===== config.mk =====
export PLATFORM = asap7
export DESIGN_NAME = quad_corr_peak_finder
export DESIGN_NICKNAME = d
export VERILOG_FILES = /design/src/rtl/glitc_corr_pkg.sv /design/src/rtl/corr_max4.sv /design/src/rtl/quad_corr_peak_finder.sv
export SDC_FILE = /design/constraint.sdc
export NUM_CORES = 1
export LEC_CHECK = 0
export ABC_AREA = 1
export BUFFER_PORTS_ARGS = -buffer_cell BUFx2_ASAP7_75t_R
export CORE_UTILIZATION = 40
export CORNER = WC
export CTS_CLUSTER_DIAMETER = 30
export CTS_CLUSTER_SIZE = 10
export DETAILED_ROUTE_END_ITERATION = 8
export GPL_ROUTABILITY_DRIVEN = 0
export PLACE_DENSITY_LB_ADDON = 0.25
export SLEW_MARGIN = 30
export SYNTH_ARGS = -nofsm -noshare
export SYNTH_HDL_FRONTEND = slang
export SYNTH_HIERARCHICAL = 1
export SYNTH_MINIMUM_KEEP_SIZE = 0
export SYNTH_SLANG_ARGS = --single-unit

===== constraint.sdc =====
# times in ps, capacitances in fF
create_clock -name clk -period 2860 [get_ports clk]
set_input_delay 429 -clock clk [delete_from_list [all_inputs] [get_ports clk]]
set_output_delay 429 -clock clk [all_outputs]
set_load 1 [all_outputs]

===== src/rtl/glitc_corr_pkg.sv =====
// rtl/glitc_corr_pkg.sv - shared correlator types, widths and peak-finder FSM states
package glitc_corr_pkg;

    localparam int CORR_BITS = 11;
    localparam int NCORRS    = 4;

    typedef logic [CORR_BITS-1:0] corr_t;
    typedef logic [1:0]           corr_idx_t;

    typedef enum logic [1:0] {
        IDLE,
        SEARCH,
        HOLD
    } state_t;

endpackage


===== src/rtl/corr_max4.sv =====
// rtl/corr_max4.sv - registered unsigned max of four correlations, lowest index wins ties
module corr_max4
    import glitc_corr_pkg::*;
(
    input  logic      clk,
    input  logic      rst_n,
    input  logic      in_valid,
    input  corr_t     corr0,
    input  corr_t     corr1,
    input  corr_t     corr2,
    input  corr_t     corr3,
    output logic      out_valid,
    output corr_t     out_value,
    output corr_idx_t out_index
);

    corr_t     best_value;
    corr_idx_t best_index;

    // Strict compares in ascending index order keep the lowest index on ties.
    always_comb begin
        best_value = corr0;
        best_index = 2'd0;
        if (corr1 > best_value) begin
            best_value = corr1;
            best_index = 2'd1;
        end
        if (corr2 > best_value) begin
            best_value = corr2;
            best_index = 2'd2;
        end
        if (corr3 > best_value) begin
            best_value = corr3;
            best_index = 2'd3;
        end
    end

    always_ff @(posedge clk or negedge rst_n) begin
        if (!rst_n) begin
            out_valid <= 1'b0;
            out_value <= '0;
            out_index <= '0;
        end else begin
            out_valid <= in_valid;
            if (in_valid) begin
                out_value <= best_value;
                out_index <= best_index;
            end
        end
    end

endmodule


===== src/rtl/quad_corr_peak_finder.sv =====
// rtl/quad_corr_peak_finder.sv - windowed peak search over 4 correlations; QUAD_CORR_PEAK_THRESH_EN adds above-threshold count
module quad_corr_peak_finder #(
    parameter int NCORRS   = 4,
    parameter int CORRBITS = 11,
    parameter int WINDOW   = 64,
    parameter int CNTBITS  = 8
) (
    input  logic                      clk,
    input  logic                      rst_n,
    input  logic                      start,
    input  logic                      corr_valid,
    input  glitc_corr_pkg::corr_t     CORR0,
    input  glitc_corr_pkg::corr_t     CORR1,
    input  glitc_corr_pkg::corr_t     CORR2,
    input  glitc_corr_pkg::corr_t     CORR3,
`ifdef QUAD_CORR_PEAK_THRESH_EN
    input  glitc_corr_pkg::corr_t     threshold,
    output logic [CNTBITS:0]          above_count,
`endif
    output logic                      busy,
    output logic                      peak_valid,
    input  logic                      peak_ready,
    output glitc_corr_pkg::corr_t     peak_value,
    output glitc_corr_pkg::corr_idx_t peak_index,
    output logic [CNTBITS-1:0]        peak_offset
);

    import glitc_corr_pkg::*;

    if (NCORRS != glitc_corr_pkg::NCORRS || CORRBITS != CORR_BITS) begin : g_bad_corr_shape
        $error("quad_corr_peak_finder supports only 4 correlations of 11 bits");
    end
    if (WINDOW < 2 || WINDOW > (1 << CNTBITS)) begin : g_bad_window
        $error("quad_corr_peak_finder WINDOW must be in 2..2**CNTBITS");
    end

    localparam logic [CNTBITS-1:0] LAST_OFFSET = CNTBITS'(WINDOW - 1);

    state_t             state;
    state_t             state_next;
    logic [CNTBITS-1:0] cnt;
    logic               got_all;
    logic               take;
    logic               window_start;

    logic               s1_valid;
    corr_t              s1_value;
    corr_idx_t          s1_index;
    logic [CNTBITS-1:0] s1_offset;
    logic               s1_last;

    corr_t              run_value;
    corr_idx_t          run_index;
    logic [CNTBITS-1:0] run_offset;
    logic               s2_last;

    assign window_start = (state == IDLE) && start;
    assign take         = (state == SEARCH) && corr_valid && !got_all;
    assign busy         = (state == SEARCH);
    assign peak_valid   = (state == HOLD);

    always_ff @(posedge clk or negedge rst_n) begin
        if (!rst_n) begin
            state <= IDLE;
        end else begin
            state <= state_next;
        end
    end

    always_comb begin
        state_next = state;
        case (state)
            IDLE:    if (start)      state_next = SEARCH;
            SEARCH:  if (s2_last)    state_next = HOLD;
            HOLD:    if (peak_ready) state_next = IDLE;
            default:                 state_next = IDLE;
        endcase
    end

    corr_max4 u_corr_max4 (
        .clk       (clk),
        .rst_n     (rst_n),
        .in_valid  (take),
        .corr0     (CORR0),
        .corr1     (CORR1),
        .corr2     (CORR2),
        .corr3     (CORR3),
        .out_valid (s1_valid),
        .out_value (s1_value),
        .out_index (s1_index)
    );

    // s1_last/s2_last track the final sample through the two pipeline stages;
    // the result register loads one edge after the final merge.
    always_ff @(posedge clk or negedge rst_n) begin
        if (!rst_n) begin
            cnt         <= '0;
            got_all     <= 1'b0;
            s1_offset   <= '0;
            s1_last     <= 1'b0;
            s2_last     <= 1'b0;
            run_value   <= '0;
            run_index   <= '0;
            run_offset  <= '0;
            peak_value  <= '0;
            peak_index  <= '0;
            peak_offset <= '0;
        end else begin
            s1_last <= take && (cnt == LAST_OFFSET);
            s2_last <= s1_valid && s1_last;
            if (take) begin
                s1_offset <= cnt;
            end
            if (window_start) begin
                cnt        <= '0;
                got_all    <= 1'b0;
                run_value  <= '0;
                run_index  <= '0;
                run_offset <= '0;
            end else begin
                if (take) begin
                    got_all <= (cnt == LAST_OFFSET);
                    if (cnt != LAST_OFFSET) begin
                        cnt <= cnt + 1'b1;
                    end
                end
                if (s1_valid && (s1_value > run_value)) begin
                    run_value  <= s1_value;
                    run_index  <= s1_index;
                    run_offset <= s1_offset;
                end
            end
            if ((state == SEARCH) && s2_last) begin
                peak_value  <= run_value;
                peak_index  <= run_index;
                peak_offset <= run_offset;
            end
        end
    end

`ifdef QUAD_CORR_PEAK_THRESH_EN
    logic s1_above;

    always_ff @(posedge clk or negedge rst_n) begin
        if (!rst_n) begin
            s1_above    <= 1'b0;
            above_count <= '0;
        end else begin
            s1_above <= take && ((CORR0 > threshold) || (CORR1 > threshold) ||
                                 (CORR2 > threshold) || (CORR3 > threshold));
            if (window_start) begin
                above_count <= '0;
            end else if (s1_above) begin
                above_count <= above_count + 1'b1;
            end
        end
    end
`endif

endmodule


# Word-level counts from Yosys, hierarchy flattened
# Index checks and enable logic that the tools add are counted.
[classes] n_mux=21 reduce_logical=14 n_lt_le_gt_ge=4 eq_ne=7 add_sub_neg=1
[ops] cell="11-bit two-way mux" count=5
[ops] cell="11-bit greater-than comparator" count=4
[ops] cell="8-bit two-way mux" count=5
[ops] cell="2-bit two-way mux" count=7
[ops] cell="8-bit by 1-bit adder with 8-bit output (second input constant)" count=1
[ops] cell="8-bit by 6-bit equality test with 1-bit output (second input constant)" count=1
[ops] cell="8-bit by 6-bit != test with 1-bit output (second input constant)" count=1
[ops] cell="1-bit logical AND" count=7
[ops] cell="2-bit case mux with 3 select lines" count=1
[ops] cell="2-bit nonzero test" count=3
[ops] cell="2-bit by 1-bit != test with 1-bit output (second input constant)" count=2
[ops] cell="1-bit two-way mux" count=3
[ops] cell="3-bit AND reduction" count=1
[ops] cell="2-bit by 1-bit equality test with 1-bit output (second input constant)" count=1
[ops] cell="2-bit equality test (second input constant)" count=1
[ops] cell="2-bit logical NOT" count=1
[ops] cell="2-bit != test (second input constant)" count=1
[ops] cell="2-bit AND reduction" count=1
[ops] cell="1-bit logical NOT" count=1
[word_totals] out_inout_bits=23 register_bits=77 word_cells=62 in_bits=49

# Logic depth before layout (Yosys ltp)
# Gate-level depths: netlist of the first run.
[logic_depth] word_depth=6 ltp_mapped=29

# Modules after synthesis
# The synthesis of the first run kept the hierarchy.
[by_module_without_submodules] module="quad_corr_peak_finder" cells_per_inst=401 n_inst=1 area_per_inst_um2=56.702
[by_module_without_submodules] module="corr_max4" cells_per_inst=478 n_inst=1 area_per_inst_um2=49.426

# Least setup slack after synthesis of the first run
# Ideal clock, no wire load.
[synth_timing] path_type="input to register" startpoint="input CORR1[4]" endpoint="register u_corr_max4.out_value[1]" arrival_ps=1264.1 path_stages=26 path_slack_ps=1558.8 n_path_buf=4 cell_sequence="BUFx3 XOR2x2 NOR2x1 NAND2x1 NOR3x1 AOI21x1 BUFx4f NAND2x1 AOI21x1 NOR2x1 NAND2x1 NOR2x1 NAND3x1 NAND2x1 BUFx6f AOI21x1 OAI21x1 NAND2x1 NOR2x1 NAND2x1 NOR2x1 NAND2x1 OAI21x1 BUFx3 AND2x2 OAI21x1"
[synth_between] elab_chain_len=6
[synth_lines] element="from (decl)" line_no="quad_corr_peak_finder.sv:13" text="input glitc_corr_pkg::corr_t CORR1,"
[synth_lines] element="11-bit greater-than comparator" line_no="corr_max4.sv:24" text="if (corr1 > best_value) begin"
[synth_lines] element="11-bit two-way mux *" line_no="corr_max4.sv:24"
[synth_lines] element="11-bit greater-than comparator" line_no="corr_max4.sv:28" text="if (corr2 > best_value) begin"
[synth_lines] element="11-bit two-way mux *" line_no="corr_max4.sv:28"
[synth_lines] element="11-bit greater-than comparator" line_no="corr_max4.sv:32" text="if (corr3 > best_value) begin"
[synth_lines] element="11-bit two-way mux *" line_no="corr_max4.sv:32"
[synth_lines] element="to (signal assigned)" line_no="corr_max4.sv:46" text="out_value <= best_value;"
[synth_lines] element="to (decl)" line_no="corr_max4.sv:13" text="output corr_t out_value,"
# Mark *: on every way between the ends. The rest lies on a longest branch, timed or not.
# A chain may end at the register's enable or synchronous reset.

# Worst setup path after layout of the first run
[layout_timing] startpoint="input CORR0[10]" endpoint="register u_corr_max4.out_value[3]"
[layout_between] elab_chain_len=6
[layout_lines] element="from (decl)" line_no="quad_corr_peak_finder.sv:12" text="input glitc_corr_pkg::corr_t CORR0,"
[layout_lines] element="11-bit greater-than comparator" line_no="corr_max4.sv:24"
[layout_lines] element="11-bit two-way mux *" line_no="corr_max4.sv:24"
[layout_lines] element="11-bit greater-than comparator" line_no="corr_max4.sv:28"
[layout_lines] element="11-bit two-way mux *" line_no="corr_max4.sv:28"
[layout_lines] element="11-bit greater-than comparator" line_no="corr_max4.sv:32"
[layout_lines] element="11-bit two-way mux *" line_no="corr_max4.sv:32"
# Marks and branches as above.

==> flow_summary.ini, run 1 <==
[floorplan]
core_area_sq_um = 263
io_pins = 72
die_h_microns = 18.3
dieArea_sq_um = 334
start_util_pct = 40.3
num_rows = 60
die-width_microns = 18.3

[setup_path]
timing.rr.end = cnt[1]
slowest_delay_ps = 85
rr_startpoint = state[0]
arrival_ps = 1564
endpoint_kind = flip-flop
reg2regPathDepth = 8
critical_path.startpoint_type = primary input
timing_worst_setup_path_type = primary input to flip-flop
crit_required_ps = 2922
critPathMaxFanout = 30
crit_top_cell = OAI21x1
critPathSlowestCell = BUFx2
rrSetupSlack_ps = 2239

[timing]
fin_crit_sh_pct = 52.5
setup_viol = 0
finalSetupTns_ps = 0
hold_viol = 0
rsz0062_at_grt = false
drv_slew = 0
fmax_mhz = 666
layout_setup_ws_ps = 1358
tightest_slew_ps = 200
finalClockSkew_ps = 6.92
relSlewSlack_pct = 37.7
period_minus_slack_ps = 1502
whs_ps = 72.7

[drt]
drt-initial-drc-count = 71
vias = 6706
viasPerCell = 5.87
firstDrtPassIters = 3
postRouteWirelength_microns = 1680
drtAntennaViolNets = 0
wl_per_cell_microns = 1.47
drc = 0

[cells_and_area]
fillCellCount = 1466
final_util_pct = 44.7
layout.cells.non_filler = 1143
drive_above_1_share_pct = 20.5
nNetsFinal = 1067
diodes = 0
area_growth_pct = 10.9

[placed_design]
dp_hpwl_microns = 1420
numPortBuffers = 71
dp.cells = 1127
place_ws_ps = 1251

[yosys]
netlist_area_sq_um = 106
yosysWarnings = 33
ys.flop_type = DFFASRHQNx1
synth-seq-area-share_pct = 27.5
netlist_instances = 879
synth_top_area_share_pct = 27.5
ys_top_cells_by_area = DFFASRHQNx1 (28%), NOR2x1 (11%), OAI21x1 (11%), NAND2x1 (9.6%), AOI21x1 (8.4%)
async_flop_share_pct = 100
syn_area_per_cell_sq_um = 0.121
synth-seq-cells = 77
synth_cell_types = 33
yosys.area.top_type = DFFASRHQNx1

[global_route]
grt_pass1_wl_microns = 2910
grt_max_degree = 54
grt_overflow = 0
grt_pass1_vias = 6490
grtUsageTotal_pct = 6.36

[hold_path]
hold_start = s1_last
whs_path_depth = 1
min_to = s2_last
min_path_type = flip-flop to flip-flop

[cts]
post_cts_resized = 0
tritoncts = built
cts.sinks = 77
clk_latency_ps = 93
cts_setup_buffers = 0
cts-hold-fix-buffers = 0
clk_pin_slew_ps = 35
cts_root_buf = BUFx4
cts_buffers = 9
cts_buffer_depth = 2
cts.htree.levels = 3

[power]
ir_drop_uv = 486
p_leak_nw = 1100
powerDensity_nw_per_um2 = 1020

[status]
status = finished clean

[run]
max_cap_violations = 0
[layout make-up]
type,instances,area [sq um],area share (%)
well taps,120,3.50,2.97
repair buffers,92,7.22,6.13
multi-input cells,612,66.3,56.3
flip-flops and latches,77,29.2,24.8
inverters,149,6.59,5.60
clock buffers,11,1.17,0.991
clock inverters,5,0.423,0.359
tie cells,77,3.37,2.86
[logic make-up after synthesis]
group	synth area share (%)
and+or+nand+nor	33.3
AOI/OAI and AO/OA	23.8
buffers and inverters	9.97
DFF	27.5
xor gates and xnor gates	5.34
other	0.0824
[report_power, final]
part	switching (W)	total (W)	internal, W
Sequential	0.00000504	0.0000324	0.0000272
Clock	0.00000869	0.0000150	0.00000630
Combinational	0.0000431	0.0000724	0.0000284
Total	0.0000568	0.000120	0.0000619
[registers in the layout, indices dropped and copies added (netlist names)]
signal	flops
s2_last	1
run_value	11
s1_offset	8
got_all	1
peak_offset	8
peak_value	11
u_corr_max4/out_index	2
run_index	2
peak_index	2
cnt	8
run_offset	8
u_corr_max4/out_value	11
state	2
s1_last	1
u_corr_max4/out_valid	1
[routing by layer]
metal  routed length [microns]  share of wire, %  global-route usage (%)
M7                           0                 0                       0
M6                           0                 0                       0
M5                          49               2.9                    1.70
M4                          79               4.7                    1.36
M3                         812                48                    12.6
M2                         734                44                    15.4
[metrics by stage]
stage | cell area [sq um] | total power, W
global route | 118 | 0.000126
floorplan | 109 | 0.0000997
detailed placement | 116 | 0.000106
CTS | 118 | 0.000121
global placement | 115 | 0.000104
finish | 118 | 0.000120
[synth_stat cells, types with 8 or more instances]
cell type,count
BUFx3,12
BUFx6f,8
XOR2x2,20
AO21x1,35
NAND2x2,31
AOI21x1,76
AND2x2,23
XNOR2x2,11
OAI21x1,99
INVx1,146
DFFASRHQNx1,77
NAND2x1,117
NOR2x1,138
BUFx2,13
NAND3x1,21
[worst max-delay path: cells and delay by family]
kind | cells | cell delay [ps]
XOR/XNOR | 2 | 120
AO/OA/AOI/OAI | 6 | 161
buffers and inverters | 8 | 350
AND/OR/NAND/NOR | 13 | 491
[cell usage in the layout (no fill, tap or decap), types with 21 or more instances in the layout]
| cell | count |
|---|---|
| INVx1 | 145 |
| NOR2x1 | 138 |
| NAND2x1 | 117 |
| OAI21x1 | 99 |
| BUFx2 | 77 |
| DFFASRHQNx1 | 77 |
| TIEHIx1 | 77 |
| AOI21x1 | 76 |
| AO21x1 | 35 |
| NAND2x2 | 31 |
| AND2x2 | 23 |
| NAND3x1 | 21 |
[worst max-delay path by stage]
stage | start | endpoint | slack, ps | depth (start not counted)
2_1_floorplan | CORR1[4] | u_corr_max4/out_value[1] | 1559 | 26
3_3_place_gp | CORR0[10] | u_corr_max4/out_value[4] | 1216 | 27
3_5_place_dp | CORR0[10] | u_corr_max4/out_value[4] | 1251 | 29
4_1_cts | CORR0[10] | u_corr_max4/out_value[4] | 1355 | 29
5_1_grt | CORR0[10] | u_corr_max4/out_value[6] | 1305 | 29
6_report | CORR0[10] | u_corr_max4/out_value[3] | 1358 | 29
Note: power is estimated with default switching activity, not from simulation.
==> run 2, diff against run 1 <==
==> constraint.sdc (replaced) <==
# times in ps, capacitances in fF
create_clock -name clk -period 1300 [get_ports clk]
set_input_delay 195 -clock clk [delete_from_list [all_inputs] [get_ports clk]]
set_output_delay 195 -clock clk [all_outputs]
set_load 1 [all_outputs]
==> run 2 against run 1 <==
  * Power rose by 120%
  * Global-route usage rose by 0.10 points
  * Count of clock-buffer cells in the layout rose by 1
  * Combinational power rose by 120%
  * Worst hold slack improved by 2.0 ps
  * Final cell count barely moved
  * Clock power rose by 140%
  * Clock skew rose by 0.20 ps
  * Sequential share of layout area fell by 0.095 points
  * Sequential cell count did not move
  * Critical path type unchanged
  * Highest routed layer unchanged
==> flow_summary.ini, run 2 (synthesis results as in run 1) <==
[timing]
tightest_slew_ps = 198
finalSetupTns_ps = 0
period_minus_slack_ps = 1149
hold_viol = 0
rsz0062_at_grt = false
fmax_mhz = 871
fin_crit_sh_pct = 88.4
setup_viol = 0
relSlewSlack_pct = 38.2
drv_slew = 0
whs_ps = 74.7
finalClockSkew_ps = 7.13

[global_route]
grt_max_degree = 30
grt_pass1_vias = 6462
grtUsageTotal_pct = 6.46
grt_overflow = 0
grt_pass1_wl_microns = 2960

[floorplan]
die_h_microns = 18.3
dieArea_sq_um = 334
core_area_sq_um = 263
io_pins = 72
die-width_microns = 18.3
start_util_pct = 40.3
num_rows = 60

[setup_path]
reg2regPathDepth = 8
rrSetupSlack_ps = 679
rr_startpoint = state[0]
critPathMaxFanout = 22
timing_worst_setup_path_type = primary input to flip-flop
timing.rr.end = cnt[1]
endpoint_kind = flip-flop
crit_start = CORR0[10]
arrival_ps = 1208
crit_required_ps = 1359
critical_path.startpoint_type = primary input
endpoint = u_corr_max4/out_value[7]

[drt]
drtAntennaViolNets = 0
vias = 6781
postRouteWirelength_microns = 1680
wl_per_cell_microns = 1.47
drt-initial-drc-count = 74
drc = 0
firstDrtPassIters = 2
viasPerCell = 5.93

[cts]
cts-hold-fix-buffers = 0
clk_pin_slew_ps = 35
cts_root_buf = BUFx4
cts_buffers = 9
post_cts_resized = 0
cts.htree.levels = 3
clk_latency_ps = 93
tritoncts = built
cts_buffer_depth = 2
cts_setup_buffers = 0
cts.sinks = 77

[cells_and_area]
mostFrequentLayoutCells = INVx1 (145), NOR2x1 (138), NAND2x1 (117)
design_area_sq_um = 118
nNetsFinal = 1068
layout_commonest_cell = INVx1
layout.cells.non_filler = 1144
drive_above_1_share_pct = 20.6
largestRegisters = peak_value: 11 flops, run_value: 11 flops, u_corr_max4/out_value: 11 flops
area_growth_pct = 11.3
diodes = 0

[power]
p_leak_nw = 1110
ir_drop_uv = 998
powerDensity_nw_per_um2 = 2230

[placed_design]
place_area_sq_um = 116
dp.cells = 1128
numPortBuffers = 71
dp_hpwl_microns = 1450

[hold_path]
min_path_type = flip-flop to flip-flop

[run]
max_cap_violations = 0

[status]
status = finished clean
run 2: changes by cell type in the layout (fill, tap and decap cells not counted), sizes merged:
cell and delta:
BUF +2, INV -1
run 2: area by class of cell:
class / instances / area [sq um]
clock buffer: 12 / 1.37
clock inverter: 4 / 0.365
inverter: 149 / 6.59
tie: 77 / 3.37
multi-input combinational: 612 / 66.3
fill: 1435 / 145
tap: 120 / 3.50
sequential: 77 / 29.2
timing repair buffer: 93 / 7.52
run 2: critical path: stages:
cell     delay [ps]
BUFx2            33
XOR2x2           60
NOR2x2           25
NAND2x2          36
INVx3            26
AOI21x1          28
AOI21x1          66
BUFx2            95
NAND2x1          56
AOI21x1          24
NOR2x1           20
NOR2x1           21
NAND2x1          28
NOR2x1           30
NAND2x2          22
OAI21x1          17
BUFx3            61
NAND2x1          52
INVx1            24
OAI21x1          23
AOI21x1          31
NAND2x2          33
NOR2x1           25
NAND2x1          22
OAI21x1          18
BUFx3            57
AND2x2           47
OAI21x1          17
run 2: worst min-delay path by stage:
stage                     cells past startpoint     from  endpoint
after floorplan                               1  s1_last   s2_last
after global placement                        1  s1_last   s2_last
after detailed placement                      1  s1_last   s2_last
after CTS                                     1  s1_last   s2_last
after global routing                          1  s1_last   s2_last
final                                         1  s1_last   s2_last
run 2: per-stage QoR:
stage	setup slack [ps]	power, W	util [%]
floorplan	233	0.000218	-
global placement	62.1	0.000227	43.7
detailed placement	47.1	0.000231	44.2
CTS	150	0.000266	44.9
global route	98.3	0.000277	44.9
finish	151	0.000264	44.9
run 2: power breakdown:
group | total, W | switching (W) | internal (W)
clock | 0.0000357 | 0.0000195 | 0.0000162
combinational | 0.000157 | 0.0000948 | 0.0000613
sequential | 0.0000712 | 0.0000111 | 0.0000599
total | 0.000264 | 0.000125 | 0.000137
run 2: layer usage:
metal	part of all wire, %	GRT usage (%)	vias to the layer above	wire length, microns
M3	48	12.4	157	804
M1	-	-	2918	-
M2	44	15.7	3670	736
M5	3.1	1.94	0	52
M7	0	0	-	0
M4	5.3	1.54	36	89
M6	0	0	0	0
==> run 3, diff against run 2 <==
--- a/config.mk
+++ b/config.mk
@@ -6,14 +6,15 @@
 export NUM_CORES = 1
 export LEC_CHECK = 0
 export ABC_AREA = 1
+export ABC_CLOCK_PERIOD_IN_PS = 1300
 export BUFFER_PORTS_ARGS = -buffer_cell BUFx2_ASAP7_75t_R
-export CORE_UTILIZATION = 40
+export CORE_UTILIZATION = 55
 export CORNER = WC
 export CTS_CLUSTER_DIAMETER = 30
 export CTS_CLUSTER_SIZE = 10
 export DETAILED_ROUTE_END_ITERATION = 8
 export GPL_ROUTABILITY_DRIVEN = 0
-export PLACE_DENSITY_LB_ADDON = 0.25
+export PLACE_DENSITY = 0.81
 export SLEW_MARGIN = 30
 export SYNTH_ARGS = -nofsm -noshare
 export SYNTH_HDL_FRONTEND = slang
==> run 3 against run 2 <==
  * Core utilization increased by 17 points
  * Fmax grew 0.76%
  * Routed wire length shrank 2.9%
  * Worst setup slack gained 8.7 ps
  * Sequential cell count unchanged
  * Global-route usage up 2.0 points
  * Largest power group unchanged
==> flow_summary.ini, run 3 (synthesis results as in run 1) <==
[drt]
drt-initial-drc-count = 201
drc = 0
wirelength_m2_microns = 640
wl_m4_microns = 124
postRouteWirelength_microns = 1630
wl_per_cell_microns = 1.45
vias = 6851
wl_m3_microns = 820
firstDrtPassIters = 4
viasPerCell = 6.08
drtAntennaViolNets = 0

[power]
p_leak_nw = 1100
powerDensity_nw_per_um2 = 2230
ir_drop_uv = 910

[cells_and_area]
drive_above_1_share_pct = 20.6
diodes = 0
largestRegisters = peak_value: 11 flops, run_value: 11 flops, u_corr_max4/out_value: 11 flops
area_growth_pct = 10.7
mostFrequentLayoutCells = INVx1 (146), NOR2x1 (138), NAND2x1 (117)
fillCellCount = 1004
nNetsFinal = 1069
layout_commonest_cell = INVx1

[floorplan]
core_area_sq_um = 190
die_h_microns = 15.9
num_rows = 51
io_pins = 72
dieArea_sq_um = 252
start_util_pct = 55.8
die-width_microns = 15.9

[setup_path]
rrSetupSlack_ps = 670
critPathMaxFanout = 30
critPathBufInv = 6
endpoint = u_corr_max4/out_value[0]
rr_startpoint = state[0]
crit_required_ps = 1362
arrival_ps = 1202
cp.depth = 28
endpoint_kind = flip-flop
timing.rr.end = cnt[1]
critPathSlowestCell = BUFx5
crit_family = simple AND/OR/NAND/NOR gates
slowest_delay_ps = 70
critical_path.startpoint_type = primary input
reg2regPathDepth = 8
timing_worst_setup_path_type = primary input to flip-flop
crit_start = CORR0[10]

[timing]
setup_viol = 0
fmax_mhz = 877
finalClockSkew_ps = 6.19
drv_slew = 0
rsz0062_at_grt = false
finalSetupTns_ps = 0
tightest_slew_ps = 199
whs_ps = 71.7
relSlewSlack_pct = 37.7
layout_setup_ws_ps = 160
fin_crit_sh_pct = 87.7
period_minus_slack_ps = 1140
hold_viol = 0

[cts]
post_cts_resized = 0
clk_latency_ps = 93
cts.sinks = 77
cts-hold-fix-buffers = 0
cts_setup_buffers = 0
cts_buffers = 9
cts.htree.levels = 3
tritoncts = built
cts_root_buf = BUFx4
cts_buffer_depth = 2
clk_pin_slew_ps = 38

[run]
max_cap_violations = 0

[placed_design]
place_ws_ps = 64.5
dp_hpwl_microns = 1390
numPortBuffers = 71

[hold_path]
min_path_type = flip-flop to flip-flop

[global_route]
grt_max_degree = 48
grtUsageTotal_pct = 8.41
grt_overflow = 0
grt_pass1_vias = 6460
grt_pass1_wl_microns = 2820

[status]
status = finished clean
==> run 3: cell count changes in the layout (fill, tap and decap cells not counted), moves of 2 or more <==
| cell | change |
|---|---|
| BUFx3 | +2 |
| INVx4 | -2 |
| BUFx5 | +2 |
| BUFx12f | +2 |
| INVx3 | +2 |
| BUFx10 | -3 |
==> run 3: cell type report <==
| type | count | area (sq um) | area share [%] |
|---|---|---|---|
| flip-flops and latches | 77 | 29.2 | 24.8 |
| clock inverters | 5 | 0.437 | 0.372 |
| repair buffers | 94 | 7.64 | 6.50 |
| multi-input cells | 612 | 66.3 | 56.4 |
| inverters | 149 | 6.58 | 5.60 |
| tie cells | 77 | 3.37 | 2.87 |
| clock buffers | 11 | 1.06 | 0.906 |
| well taps | 102 | 2.97 | 2.53 |
==> run 3: how the worst min path moves through the flow <==
stage	start	to	slack (ps)	cells after the start
finish	s1_last	s2_last	72	1
global route	s1_last	s2_last	76	1
CTS	s1_last	s2_last	73	1
detailed placement	s1_last	s2_last	78	1
global placement	s1_last	s2_last	77	1
floorplan	s1_last	s2_last	76	1
==> run 3: metal layers <==
layer	up-vias	part of all wire (%)	global-route usage [%]
M2	3674	39	19.1
M5	0	2.9	2.68
M7	-	0	0
M1	2922	-	-
M3	225	50	17.1
M4	30	7.6	2.14
M6	0	0	0
==> run 3: where the power goes <==
part | total (W) | leakage, nW | switching, W | internal (W)
registers | 0.0000715 | 159 | 0.0000114 | 0.0000599
clock network | 0.0000319 | 23.8 | 0.0000194 | 0.0000125
logic | 0.000158 | 918 | 0.0000955 | 0.0000620
==> run 3: through the flow <==
step,cell area (sq um),cells,power (W),util (%)
CTS,117,1125,0.000263,61.5
finish,118,1127,0.000262,61.7
global placement,115,1100,0.000225,60.2
detailed placement,115,1109,0.000231,60.7
global route,118,1127,0.000274,61.7
floorplan,109,954,0.000218,-
